`src/rtl/ccx_arb_pkg.sv`:
```
// Shared definitions for the CCX memory arbiter: owner and state encodings
// and the default shared-port geometry.
package ccx_arb_pkg;

  localparam int unsigned CCX_AW = 39;
  localparam int unsigned CCX_DW = 64;
  localparam int unsigned CCX_SW = 8;

  // Owner of the shared port; also the value driven on ccx_rtype
  localparam logic OWN_INSTR = 1'b0;
  localparam logic OWN_DATA  = 1'b1;

  typedef enum logic {
    ST_IDLE = 1'b0,
    ST_BUSY = 1'b1
  } arb_state_e;

endpackage

```
`src/rtl/ccx_arb_pick.sv`:
```
// Combinational winner select for the CCX memory arbiter.
// Build option: CCX_ARB_RR_EN selects round-robin between the two ports when
// both request; otherwise data always beats instruction.
module ccx_arb_pick
  import ccx_arb_pkg::*;
(
  input  logic imem_req,
  input  logic dmem_req,
  input  logic last_owner,
  output logic any_req,
  output logic winner
);

  assign any_req = imem_req | dmem_req;

`ifdef CCX_ARB_RR_EN
  // Contended cycles go to the port that did not win last time
  always_comb begin
    winner = OWN_INSTR;
    if (imem_req && dmem_req) begin
      winner = ~last_owner;
    end else if (dmem_req) begin
      winner = OWN_DATA;
    end
  end
`else
  // last_owner only matters for round-robin builds
  logic unused_last_owner;
  assign unused_last_owner = last_owner;

  // Fixed priority: data over instruction
  always_comb begin
    winner = dmem_req ? OWN_DATA : OWN_INSTR;
  end
`endif

endmodule

```
`src/rtl/ccx_mem_arbiter.sv`:
```
// Shares the single CCX memory port between instruction fetch and data
// requesters. One transaction outstanding at a time; the winner's request
// fields are registered onto ccx_* and the response pulse is steered back to
// the owner. Build option: CCX_ARB_RR_EN (round-robin arbitration, see
// ccx_arb_pick).
module ccx_mem_arbiter
  import ccx_arb_pkg::*;
#(
  parameter int unsigned AW = CCX_AW,
  parameter int unsigned DW = CCX_DW
) (
  input  logic              g_clk,
  input  logic              g_reset,
  // Instruction requester
  input  logic              imem_req,
  input  logic [AW-1:0]     imem_addr,
  output logic              imem_gnt,
  output logic              imem_err,
  output logic [DW-1:0]     imem_rdata,
  // Data requester
  input  logic              dmem_req,
  input  logic [AW-1:0]     dmem_addr,
  input  logic              dmem_wen,
  input  logic [CCX_SW-1:0] dmem_strb,
  input  logic [DW-1:0]     dmem_wdata,
  output logic              dmem_gnt,
  output logic              dmem_err,
  output logic [DW-1:0]     dmem_rdata,
  // Shared port towards the CCX-to-AXI4-Lite bridge
  output logic              ccx_req,
  output logic              ccx_rtype,
  output logic [AW-1:0]     ccx_addr,
  output logic              ccx_wen,
  output logic [CCX_SW-1:0] ccx_strb,
  output logic [DW-1:0]     ccx_wdata,
  input  logic              ccx_gnt,
  input  logic              ccx_err,
  input  logic [DW-1:0]     ccx_rdata
);

  arb_state_e state_q;
  logic       owner_q;
  logic       last_owner_q;
  logic       any_req;
  logic       winner;

  ccx_arb_pick u_pick (
    .imem_req   (imem_req),
    .dmem_req   (dmem_req),
    .last_owner (last_owner_q),
    .any_req    (any_req),
    .winner     (winner)
  );

  // Issue FSM; ccx_* are registered and only change when leaving IDLE
  always_ff @(posedge g_clk or posedge g_reset) begin
    if (g_reset) begin
      state_q      <= ST_IDLE;
      owner_q      <= OWN_INSTR;
      last_owner_q <= OWN_INSTR;
      ccx_req      <= 1'b0;
      ccx_rtype    <= 1'b0;
      ccx_addr     <= '0;
      ccx_wen      <= 1'b0;
      ccx_strb     <= '0;
      ccx_wdata    <= '0;
    end else begin
      case (state_q)
        ST_IDLE: begin
          // A stray ccx_gnt here is ignored by construction
          if (any_req) begin
            ccx_req      <= 1'b1;
            owner_q      <= winner;
            last_owner_q <= winner;
            state_q      <= ST_BUSY;
            if (winner == OWN_DATA) begin
              ccx_rtype <= OWN_DATA;
              ccx_addr  <= dmem_addr;
              ccx_wen   <= dmem_wen;
              ccx_strb  <= dmem_strb;
              ccx_wdata <= dmem_wdata;
            end else begin
              ccx_rtype <= OWN_INSTR;
              ccx_addr  <= imem_addr;
              ccx_wen   <= 1'b0;
              ccx_strb  <= '0;
              ccx_wdata <= '0;
            end
          end
        end
        ST_BUSY: begin
          // Dropping ccx_req for the IDLE cycle keeps the bridge from reissuing
          if (ccx_gnt) begin
            ccx_req <= 1'b0;
            state_q <= ST_IDLE;
          end
        end
        default: state_q <= ST_IDLE;
      endcase
    end
  end

  // Response pulse goes only to the current owner; data/err are shared wires
  assign imem_gnt   = (state_q == ST_BUSY) && ccx_gnt && (owner_q == OWN_INSTR);
  assign dmem_gnt   = (state_q == ST_BUSY) && ccx_gnt && (owner_q == OWN_DATA);
  assign imem_err   = ccx_err;
  assign dmem_err   = ccx_err;
  assign imem_rdata = ccx_rdata;
  assign dmem_rdata = ccx_rdata;

endmodule
```
`config.mk`:
```
export PLATFORM = asap7
export DESIGN_NAME = ccx_mem_arbiter
export DESIGN_NICKNAME = d
export VERILOG_FILES = /design/src/rtl/ccx_arb_pkg.sv /design/src/rtl/ccx_arb_pick.sv /design/src/rtl/ccx_mem_arbiter.sv
export SDC_FILE = /design/constraint.sdc
export NUM_CORES = 1
export LEC_CHECK = 0
export BUFFER_PORTS_ARGS = -buffer_cell BUFx2_ASAP7_75t_R
export CAP_MARGIN = 10
export CORE_AREA = 0.5 0.5 15.4 15.6
export CORNER = BC
export CTS_CLUSTER_DIAMETER = 25
export DETAILED_ROUTE_END_ITERATION = 7
export DIE_AREA = 0 0 15.9 16.1
export GPL_TIMING_DRIVEN = 0
export PLACE_DENSITY = 0.74
export SKIP_LAST_GASP = 1
export SYNTH_ARGS = -nofsm -noshare
export SYNTH_HDL_FRONTEND = slang
export SYNTH_SLANG_ARGS = --single-unit
```
`constraint.sdc`:
```
# times in ps, capacitances in fF
create_clock -name g_clk -period 260 [get_ports g_clk]
set_input_delay 26 -clock g_clk [delete_from_list [all_inputs] [get_ports g_clk]]
set_output_delay 26 -clock g_clk [all_outputs]
set_load 2 [all_outputs]
```
==> results of run 1 <==
==> logic make-up (layout without fill, tap and decap cells) <==
kind of cell / after synthesis / after routing
compound gates: 117 / 117
buf+inv: 293 / 959
flops: 115 / 115
other cells: 1 / 115
simple gates: 84 / 84
==> area by class of cell <==
type,instances,area (µm²)
Tie cell,115,5.030
Tap cell,110,3.208
Clock buffer,28,5.293
Timing Repair Buffer,634,46.71
Fill cell,1095,76.69
Sequential cell,115,43.59
Multi-Input combinational cell,201,21.51
Buffer,176,12.98
Inverter,117,5.161
Clock inverter,4,0.3499
==> placed cells by master (no fill, tap or decap), drive strengths merged <==
cell / n
AO21: 2
OR4: 39
AND3: 2
OAI21: 2
INV: 121
NAND2: 41
BUF: 838
AND2: 1
TIEHI: 115
DFFASRHQN: 115
NOR2: 1
AOI21: 1
AO32: 73
OA211: 39
==> worst max-delay path: cells and delay by family, from the launching register on <==
family,cells,cell delay (ps)
buffers and inverters,4,77
flip-flops,1,38
AND/OR/NAND/NOR,1,22
==> metal layers <==
| metal | part of all wire, % | up-vias | track usage (%) |
|---|---|---|---|
| M4 | 16 | 273 | 5.533 |
| M1 | - | 3348 | - |
| M7 | 0 | - | 0 |
| M6 | 0 | 0 | 0 |
| M2 | 31 | 4523 | 26.67 |
| M3 | 46 | 957 | 24.17 |
| M5 | 6.7 | 0 | 4.603 |
==> cell usage after synthesis <==
| master | instances | share of area, % |
|---|---|---|
| NOR2x1 | 1 | 0.11 |
| BUFx3 | 5 | 0.53 |
| AO32x1 | 73 | 10 |
| OAI21x1 | 2 | 0.28 |
| BUFx6f | 1 | 0.18 |
| INVx2 | 1 | 0.070 |
| AND2x2 | 1 | 0.11 |
| INVx1 | 116 | 6.1 |
| NAND2x1 | 41 | 4.3 |
| OR4x1 | 39 | 4.8 |
| TIEHIx1 | 1 | 0.053 |
| BUFx2 | 170 | 15 |
| AOI21x1 | 1 | 0.14 |
| AND3x1 | 2 | 0.21 |
| DFFASRHQNx1 | 115 | 52 |
| AO21x1 | 2 | 0.21 |
| OA211x2 | 39 | 5.5 |
==> through the flow <==
step           TNS [ps]  utilization [%]
2_1_floorplan         0                -
3_3_place_gp      -5252            54.69
3_5_place_dp          0            55.00
4_1_cts               0            65.19
5_1_grt               0            65.22
6_report              0            65.22
==> how the worst min path moves through the flow <==
stage,startpoint,to,slack (ps),depth (start not counted)
floorplan,ccx_gnt,ccx_req,22,1
finish,imem_addr[32],ccx_addr[32],3,3
CTS,ccx_gnt,state_q,0.2,4
global placement,ccx_gnt,ccx_req,39,2
global route,imem_addr[30],ccx_addr[30],0.5,3
detailed placement,ccx_gnt,ccx_req,39,2
==> repair_timing <==
| action | 4_1_cts | 5_1_grt |
|---|---|---|
| hold buffers | 231 | 1 |
| endpoints found under the hold margin | 150 | 1 |
| resized for setup | 0 | 0 |
| setup endpoints to repair | 0 | 0 |
==> flip-flops by register name, indices dropped and copies added, names as in the netlist <==
signal,flops
ccx_wdata,64
ccx_rtype,1
ccx_req,1
ccx_addr,39
state_q,1
ccx_strb,8
ccx_wen,1
==> power by group <==
group	switching [W]	total, W	leakage (nW)	internal [W]
logic	0.000394	0.000832	51.0	0.000438
clock network	0.000288	0.000858	5.24	0.000571
registers	0.0000652	0.000792	13.3	0.000727
==> summary.txt, run 1 <==
Place
  • Count of input and output buffers: 400
  • Placed insts: 1236
  • DP Worst Slack: 94.92 ps
  • DP HPWL: 1.920 mm
  • Placed cell areas: 121.3 µm²
  • GP Congestion: 0.5607

Timing
  • Setup Skew: 3.724 ps
  • Count of pins over their slew limit: 0
  • Final min period: 227.6 ps
  • Hold Vio Cnt, Final: 0
  • RSZ-0062 raised after global routing: false
  • Worst slew margin: 68.70%
  • Final period util: 87.55%
  • Fin worst setup slack: 32.37 ps
  • F_max: 4393 MHz
  • WHS: 2.629 ps
  • Final-report setup violation count: 0
  • Slew @ Worst Pin: 100.1 ps

Global routing
  • Vias in the first global route: 8789
  • Total GRT Usage: 12.33%
  • Largest net degree at the start of global routing: 43
  • Total grt overflow: 0
  • First-pass GRT wire length: 4.077 mm

Drt
  • WL M3: 1.236 mm
  • Wire per inst: 1.777 µm
  • Wire length on M2: 815 µm
  • Pre-antenna DRT Iters: 4
  • Final wirelength: 2.666 mm
  • Final ANT Viol Nets: 0
  • Iter 0 DRT Violations: 156
  • DRC: 0
  • Via Count: 9101
  • Vias per cell: 6.067
  • M4 wire length: 435 µm

Setup path
  • Setup CP Type: flop to output pin
  • Crit path DAT: 202 ps
  • Crit-path slowest cell: DFFASRHQNx1
  • CP dominant cell by count: BUFx2
  • CP max stage delay: 38 ps
  • Cells along the critical path: BUFx3, INVx2, BUFx2, AND3x1, BUFx2
  • Flop-to-flop setup slack: 92 ps
  • Critical Path End Type: output pin
  • Worst reg2reg endpoint: ccx_addr[29]
  • CP Launch Point: state_q
  • Critical Path Fanout Max: 10
  • Reg2reg start: state_q
  • Critical path data required time: 234 ps
  • Critical path endpoint: imem_gnt
  • Startpoint types: flop
  • Worst r2r path cells: 6

Power
  • Pwr Total: 0.002483 W
  • Maximum vdd drop: 5.294 mV
  • Pwr/cell area: 17260 nW/µm²
  • Pleak: 69.50 nW

Clock network
  • Clock Sinks: 115
  • Post-CTS Setup Bufs: 0
  • H-Tree Depth: 4
  • Reg clk slew, reported paths: 12 ps
  • Root buffer cell: BUFx4
  • TritonCTS clock tree: done
  • CTS Buf Count: 17
  • Worst skew pair latency: 60 ps
  • CTS Buffer Depth: 2

Final layout
  • Nets: 1598
  • Share of layout cells above drive strength 1: 63.60%
  • P&R area growth vs syn: 72.77%
  • Post-route cell area: 143.8 µm²
  • Layout Cells excl Fill: 1500
  • Diodes inserted: 0

Synth
  • Post-Synthesis Cells: 610
  • Compound-Gate Fraction of Synth Area: 16.32%
  • Syn Area/Cell: 0.1365 µm²
  • Post-Syn Area: 83.25 µm²
  • Post-synthesis xor/xnor area fraction: 0%
  • Post-synthesis register bit count: 115
  • Adder-cell share of the synthesized area: 0%
  • Yosys warns: 1
  • Largest family of logic cells by synthesized area: buffers and inverters
  • Post-synthesis sequential area ratio: 52.36%
  • Post-synthesis simple-gate area fraction: 9.510%
  • Distinct cells, synth: 17

Floorplan
  • Initial Util: 37.75%
  • Die area: 256.0 µm²
  • Core ar.: 220.5 µm²
  • Die boundary height: 16.10 µm
  • Die W: 15.90 µm
  • IO Pins: 467
  • Num rows: 55

Min path
  • Hold Crit Class: primary input to flop

Outcome
  • Outcome: finished, final reports clean

Run
  • Max cap viols: 0
Power figures use the tool's default switching activity.
==> run 2, diff against run 1 <==
- ABC_AREA: unset -> 1
- CORE_AREA: 0.5 0.5 15.4 15.6 -> unset
- CORE_MARGIN: unset -> 0.5
- CORE_UTILIZATION: unset -> 40
- DIE_AREA: 0 0 15.9 16.1 -> unset
==> run 2 against run 1 <==
Critical endpoint is now dmem_gnt. Sequential power up 30%. Sequential share of layout area is 4.1 points lower. Core utilization grew 2.7 points.
==> summary.txt, run 2 <==
Setup path
  • Setup CP Type: flop to output pin
  • Worst reg2reg endpoint: ccx_wdata[42]
  • Startpoint types: flop
  • Worst path buffer plus inverter count: 2
  • Number of cells on the critical path: 3
  • Crit path DAT: 174 ps
  • Critical Path End Type: output pin
  • CP max stage delay: 54 ps
  • Worst r2r path cells: 6
  • Critical path endpoint: dmem_gnt
  • Crit path max-delay family: flip-flops
  • Critical path data required time: 234 ps
  • Flop-to-flop setup slack: 98 ps
  • Reg2reg start: state_q
  • CP Launch Point: state_q
  • Cells along the critical path: INVx1, AND3x1, BUFx2
  • Critical Path Fanout Max: 4
  • Crit-path slowest cell: DFFASRHQNx1

Power
  • Maximum vdd drop: 6.365 mV
  • Pleak: 84.09 nW
  • Flop pwr share: 31.7%
  • Clk network pwr share: 24.4%
  • NetSw: 0.001214 W
  • Switch share: 37.50%
  • Pwr/cell area: 19430 nW/µm²
  • Pwr Total: 0.003237 W
  • Combinational Power Share: 43.9%
  • Cell internal pwr: 0.002023 W

Drt
  • DRC: 0
  • Vias per cell: 5.445
  • Pre-antenna DRT Iters: 3
  • Final ANT Viol Nets: 0
  • Iter 0 DRT Violations: 70
  • Final wirelength: 2.776 mm
  • Via Count: 9872
  • Wire per inst: 1.531 µm

Floorplan
  • Die W: 16.75 µm
  • Die boundary height: 16.75 µm
  • Num rows: 58
  • IO Pins: 467
  • Core ar.: 245.2 µm²
  • Die area: 280.6 µm²
  • Initial Util: 40.47%

Synth
  • Largest cells by area after synthesis: DFFASRHQNx1, NAND2x1, OAI21x1, BUFx2, INVx1
  • Post-Syn Area: 99.25 µm²
  • Yosys warns: 1
  • Post-Synthesis Cells: 823
  • Distinct cells, synth: 15
  • Post-synthesis register bit count: 115
  • Top cells by count, synth: NAND2x1, INVx1, BUFx2, DFFASRHQNx1, OAI21x1
  • Ys async rst share: 100.0%
  • Yosys top cell area share: 43.93%
  • Leading cell type by number of instances after synthesis: NAND2x1
  • Post-synthesis sequential area ratio: 43.93%
  • Top_reg_cell synth: DFFASRHQNx1
  • Cell taking the most area after synthesis: DFFASRHQNx1
  • Syn Area/Cell: 0.1206 µm²

Run
  • Max cap viols: 0

Timing
  • Count of pins over their slew limit: 0
  • Final-report setup violation count: 0
  • Hold Vio Cnt, Final: 0
  • Slew @ Worst Pin: 109.7 ps
  • Total Neg Setup Slack: 0 ps
  • Fin worst setup slack: 60.00 ps
  • RSZ-0062 raised after global routing: false
  • F_max: 5000 MHz
  • Worst slew margin: 65.73%
  • Final min period: 200.0 ps
  • Setup Skew: 4.207 ps
  • Final period util: 76.92%

Final layout
  • P&R area growth vs syn: 67.83%
  • Nets: 1905
  • Diodes inserted: 0
  • Max FFs per register: 64
  • Share of layout cells above drive strength 1: 54.63%
  • Core Util, Final: 67.92%
  • Commonest non-fill, non-tap cell in the layout: BUFx2
  • Fillers: 1193
  • Top flop regs: ccx_wdata (64), ccx_addr (39), ccx_strb (8)
  • Most frequent cells in the layout: BUFx2, NAND2x1, INVx1, DFFASRHQNx1, TIEHIx1
  • Biggest register: ccx_wdata

Clock network
  • H-Tree Depth: 4
  • CTS Buffer Depth: 2
  • Reg clk slew, reported paths: 11 ps
  • Root buffer cell: BUFx4
  • Clock Sinks: 115
  • Worst skew pair latency: 61 ps
  • TritonCTS clock tree: done
  • CTS Buf Count: 17

Place
  • DP HPWL: 1.933 mm
  • GP Congestion: 0.5532
  • DP Worst Slack: 108.5 ps
  • Count of input and output buffers: 400

Global routing
  • Vias in the first global route: 9862
  • Total grt overflow: 0
  • First-pass GRT wire length: 4.453 mm
  • Largest net degree at the start of global routing: 45
  • Total GRT Usage: 11.98%

Min path
  • Hold Crit Class: primary input to flop

Outcome
  • Outcome: finished, final reports clean
## run 2: worst min path at each step
stage	from	to	slack [ps]	depth (start not counted)
global route	dmem_wdata[40]	ccx_wdata[40]	0.01	5
finish	dmem_wdata[58]	ccx_wdata[58]	0.8	5
CTS	imem_addr[38]	ccx_addr[38]	-13	5
detailed placement	ccx_wdata[24]	ccx_wdata[24]	38	1
floorplan	ccx_gnt	state_q	22	1
global placement	ccx_wdata[16]	ccx_wdata[16]	38	1
## run 2: through the flow
| stage | hold WS (ps) | area, µm² | cells |
|---|---|---|---|
| finish | 0.7660 | 166.6 | 1813 |
| global route | 0.01308 | 166.6 | 1813 |
| CTS | -12.69 | 164.7 | 1788 |
| detailed placement | 37.99 | 137.4 | 1455 |
| global placement | 37.75 | 136.8 | 1453 |
| floorplan | 21.66 | 104.2 | 937 |
## run 2: cell type report
type | instances | area (µm²) | share of cell area [%]
repair buffers | 728 | 53.57 | 32.16
flip-flops and latches | 115 | 43.59 | 26.17
multi-input cells | 348 | 33.83 | 20.31
plain buffers | 163 | 13.14 | 7.887
inverters | 196 | 8.675 | 5.208
tie cells | 115 | 5.030 | 3.020
clock buffers | 20 | 4.010 | 2.407
well taps | 116 | 3.383 | 2.031
clock inverters | 12 | 1.341 | 0.8053
## run 2: layer usage
layer  vias to the layer above  track usage [%]  wire length, µm
M6                           0                0                0
M5                           2            3.915              170
M4                         281            6.335              421
M7                           -                0                0
M2                        4862            24.42              844
M1                        3846                -                -
M3                         881            24.36             1340
## run 2: power groups by stage
stage               sequential, W  combinational [W]  clock, W
global route              0.00104            0.00149  0.000818
global placement          0.00104            0.00121         0
CTS                       0.00103            0.00140  0.000798
detailed placement        0.00104            0.00122         0
finish                    0.00103            0.00142  0.000790
floorplan                 0.00103           0.000794         0
## run 2: worst register-to-register path: cells and delay by family, from the launching register on
family | cells | stage delay, ps
AO/OA/AOI/OAI | 1 | 5
buffers and inverters | 3 | 56
flip-flops | 1 | 54
AND/OR/NAND/NOR | 2 | 31
## run 2: timing repair
item | 4_1_cts | 5_1_grt
gates resized for setup | 0 | 0
hold endpoints to repair | 148 | 16
setup buffers | 0 | 0
hold buffers | 301 | 25
## run 2: cell families (layout without fill, tap and decap cells)
logic type,Yosys count,after routing,synth area share (%)
buf+inv,359,1119,21.95
simple gates,232,232,20.45
flops,115,115,43.93
compound gates,116,116,13.63
other cells,1,115,0.04407
==> run 3, diff against run 2 <==
- PLACE_DENSITY: 0.74 -> 0.77
- clock period: 260 -> 160 ps (I/O delays scaled with it)
==> run 3 against run 2 <==
Cell count grew 5.2%. The run now ends with negative setup slack unresolved. Clock power is 56% higher. Count of clock-buffer cells in the layout fell by 1. Register-to-register slack worse by 100 ps. Total power rose by 66%.
==> summary.txt, run 3 (synthesized netlist as in run 2, its figures left out) <==
Power
  • Flop pwr share: 31.2%
  • Combinational Power Share: 45.9%
  • Pwr/cell area: 30420 nW/µm²
  • Pwr Total: 0.005375 W
  • Maximum vdd drop: 11.98 mV
  • Switch share: 38.32%
  • Cell internal pwr: 0.003315 W
  • Pleak: 91.88 nW
  • NetSw: 0.002060 W
  • Clk network pwr share: 22.9%

Final layout
  • Max FFs per register: 64
  • Top flop regs: ccx_wdata (64), ccx_addr (39), ccx_strb (8)
  • Biggest register: ccx_wdata
  • Share of layout cells above drive strength 1: 57.09%
  • Most frequent cells in the layout: BUFx2, NAND2x1, INVx1, DFFASRHQNx1, TIEHIx1
  • Diodes inserted: 0
  • Layout Cells excl Fill: 1908
  • Nets: 2000
  • P&R area growth vs syn: 78.05%
  • Commonest non-fill, non-tap cell in the layout: BUFx2

Place
  • Placed insts: 1455
  • GP Congestion: 0.5542
  • Count of input and output buffers: 400
  • DP HPWL: 1.962 mm

Timing
  • Worst slew margin: 75.90%
  • Final min period: 165.7 ps
  • Hold Vio Cnt, Final: 0
  • Count of pins over their slew limit: 0
  • Final-report setup violation count: 36
  • RSZ-0062 raised after global routing: true
  • Setup Skew: 2.895 ps
  • F_max: 6033 MHz
  • Final period util: 103.6%
  • Slew @ Worst Pin: 77.14 ps
  • Fin worst setup slack: -5.750 ps

Drt
  • Final ANT Viol Nets: 0
  • Wire per inst: 1.801 µm
  • M4 wire length: 477 µm
  • WL M3: 1.778 mm
  • Final wirelength: 3.436 mm
  • Pre-antenna DRT Iters: 4
  • Via Count: 10.78k
  • DRC: 0
  • Wire length on M2: 978 µm
  • Iter 0 DRT Violations: 100
  • Vias per cell: 5.647

Floorplan
  • Initial Util: 40.47%
  • Num rows: 58
  • Die boundary height: 16.75 µm
  • IO Pins: 467
  • Die W: 16.75 µm
  • Die area: 280.6 µm²
  • Core ar.: 245.2 µm²

Setup path
  • Critical Path Fanout Max: 3
  • Critical path data required time: 144 ps
  • Crit path DAT: 150 ps
  • Setup CP Type: flop to output pin
  • Startpoint types: flop
  • Critical Path End Type: output pin

Clock network
  • CTS Buffer Depth: 2
  • Reg clk slew, reported paths: 12 ps
  • TritonCTS clock tree: done
  • CTS Buf Count: 17
  • Root buffer cell: BUFx4
  • H-Tree Depth: 4
  • Clock Sinks: 115
  • Worst skew pair latency: 60 ps

Outcome
  • Failing checks: negative setup slack
  • Outcome: complete, but fails checks

Global routing
  • Vias in the first global route: 9978
  • Largest net degree at the start of global routing: 49
  • Total GRT Usage: 12.64%
  • Total grt overflow: 0
  • First-pass GRT wire length: 4.628 mm

Run
  • Max cap viols: 0

Min path
  • Hold Crit Class: primary input to flop
## run 3: layout make-up
cell class | count | area [µm²]
fill | 1029 | 68.53
timing repair buffer | 821 | 61.73
sequential | 115 | 43.59
multi-input combinational | 348 | 33.88
buffer | 163 | 14.70
inverter | 196 | 8.777
tie | 115 | 5.030
clock buffer | 19 | 3.674
tap | 116 | 3.383
clock inverter | 13 | 1.648
timing repair inverter | 2 | 0.2916
## run 3: worst paths after layout
path / from / end / slack (ps) / depth (start not counted)
max: state_q / imem_gnt / -6 / 3
min: dmem_addr[0] / ccx_addr[0] / 2 / 7
max reg2reg: state_q / ccx_addr[13] / -6 / 6
min reg2reg: ccx_wen / ccx_wen / 38 / 1
max in group asynchronous: g_reset / ccx_strb[7] / 111 / 6
min in group asynchronous: g_reset / ccx_wdata[31] / 12 / 6
## run 3: critical path, cell delays in order (launching register included)
cell	delay (ps)
DFFASRHQNx1	45
INVx2	12
AND3x1	18
BUFx3	14
## run 3: repair_timing
action / CTS / global route
gates resized for setup: 3 / 55
setup endpoints to repair: 2 / 74
setup buffers: 2 / 5
gates cloned: 0 / 10
hold endpoints to repair: 163 / 104
hold buffers: 299 / 105
pin swaps: 1 / 2
## run 3: power groups by stage
stage,logic [W],registers (W),clock network (W)
global placement,0.00196,0.00168,0
CTS,0.00217,0.00166,0.00124
finish,0.00247,0.00168,0.00123
floorplan,0.00129,0.00166,0
detailed placement,0.00198,0.00169,0
global route,0.00256,0.00169,0.00128
## run 3: per-layer routing
layer / track usage, % / up-vias / share of wire [%]
M1: - / 4036 / -
M6: 0 / 0 / 0
M4: 6.530 / 311 / 14
M3: 26.81 / 1068 / 52
M2: 24.49 / 5360 / 28
M5: 4.116 / 0 / 5.9
M7: 0 / - / 0
## run 3: through the flow
step                      TNS, ps  setup slack, ps  area (µm²)  utilization [%]  hold slack, ps
after floorplan                 0            26.05       104.2                -           11.66
after global placement     -248.5           -6.223       136.8            55.78           29.07
after detailed placement        0            8.493       137.4            56.05           28.72
after CTS                  -17.08           -7.316       164.8            67.19          -11.59
after global routing       -453.1           -12.23       176.7            72.06         0.09315
final                      -78.80           -5.750       176.7            72.06           2.351
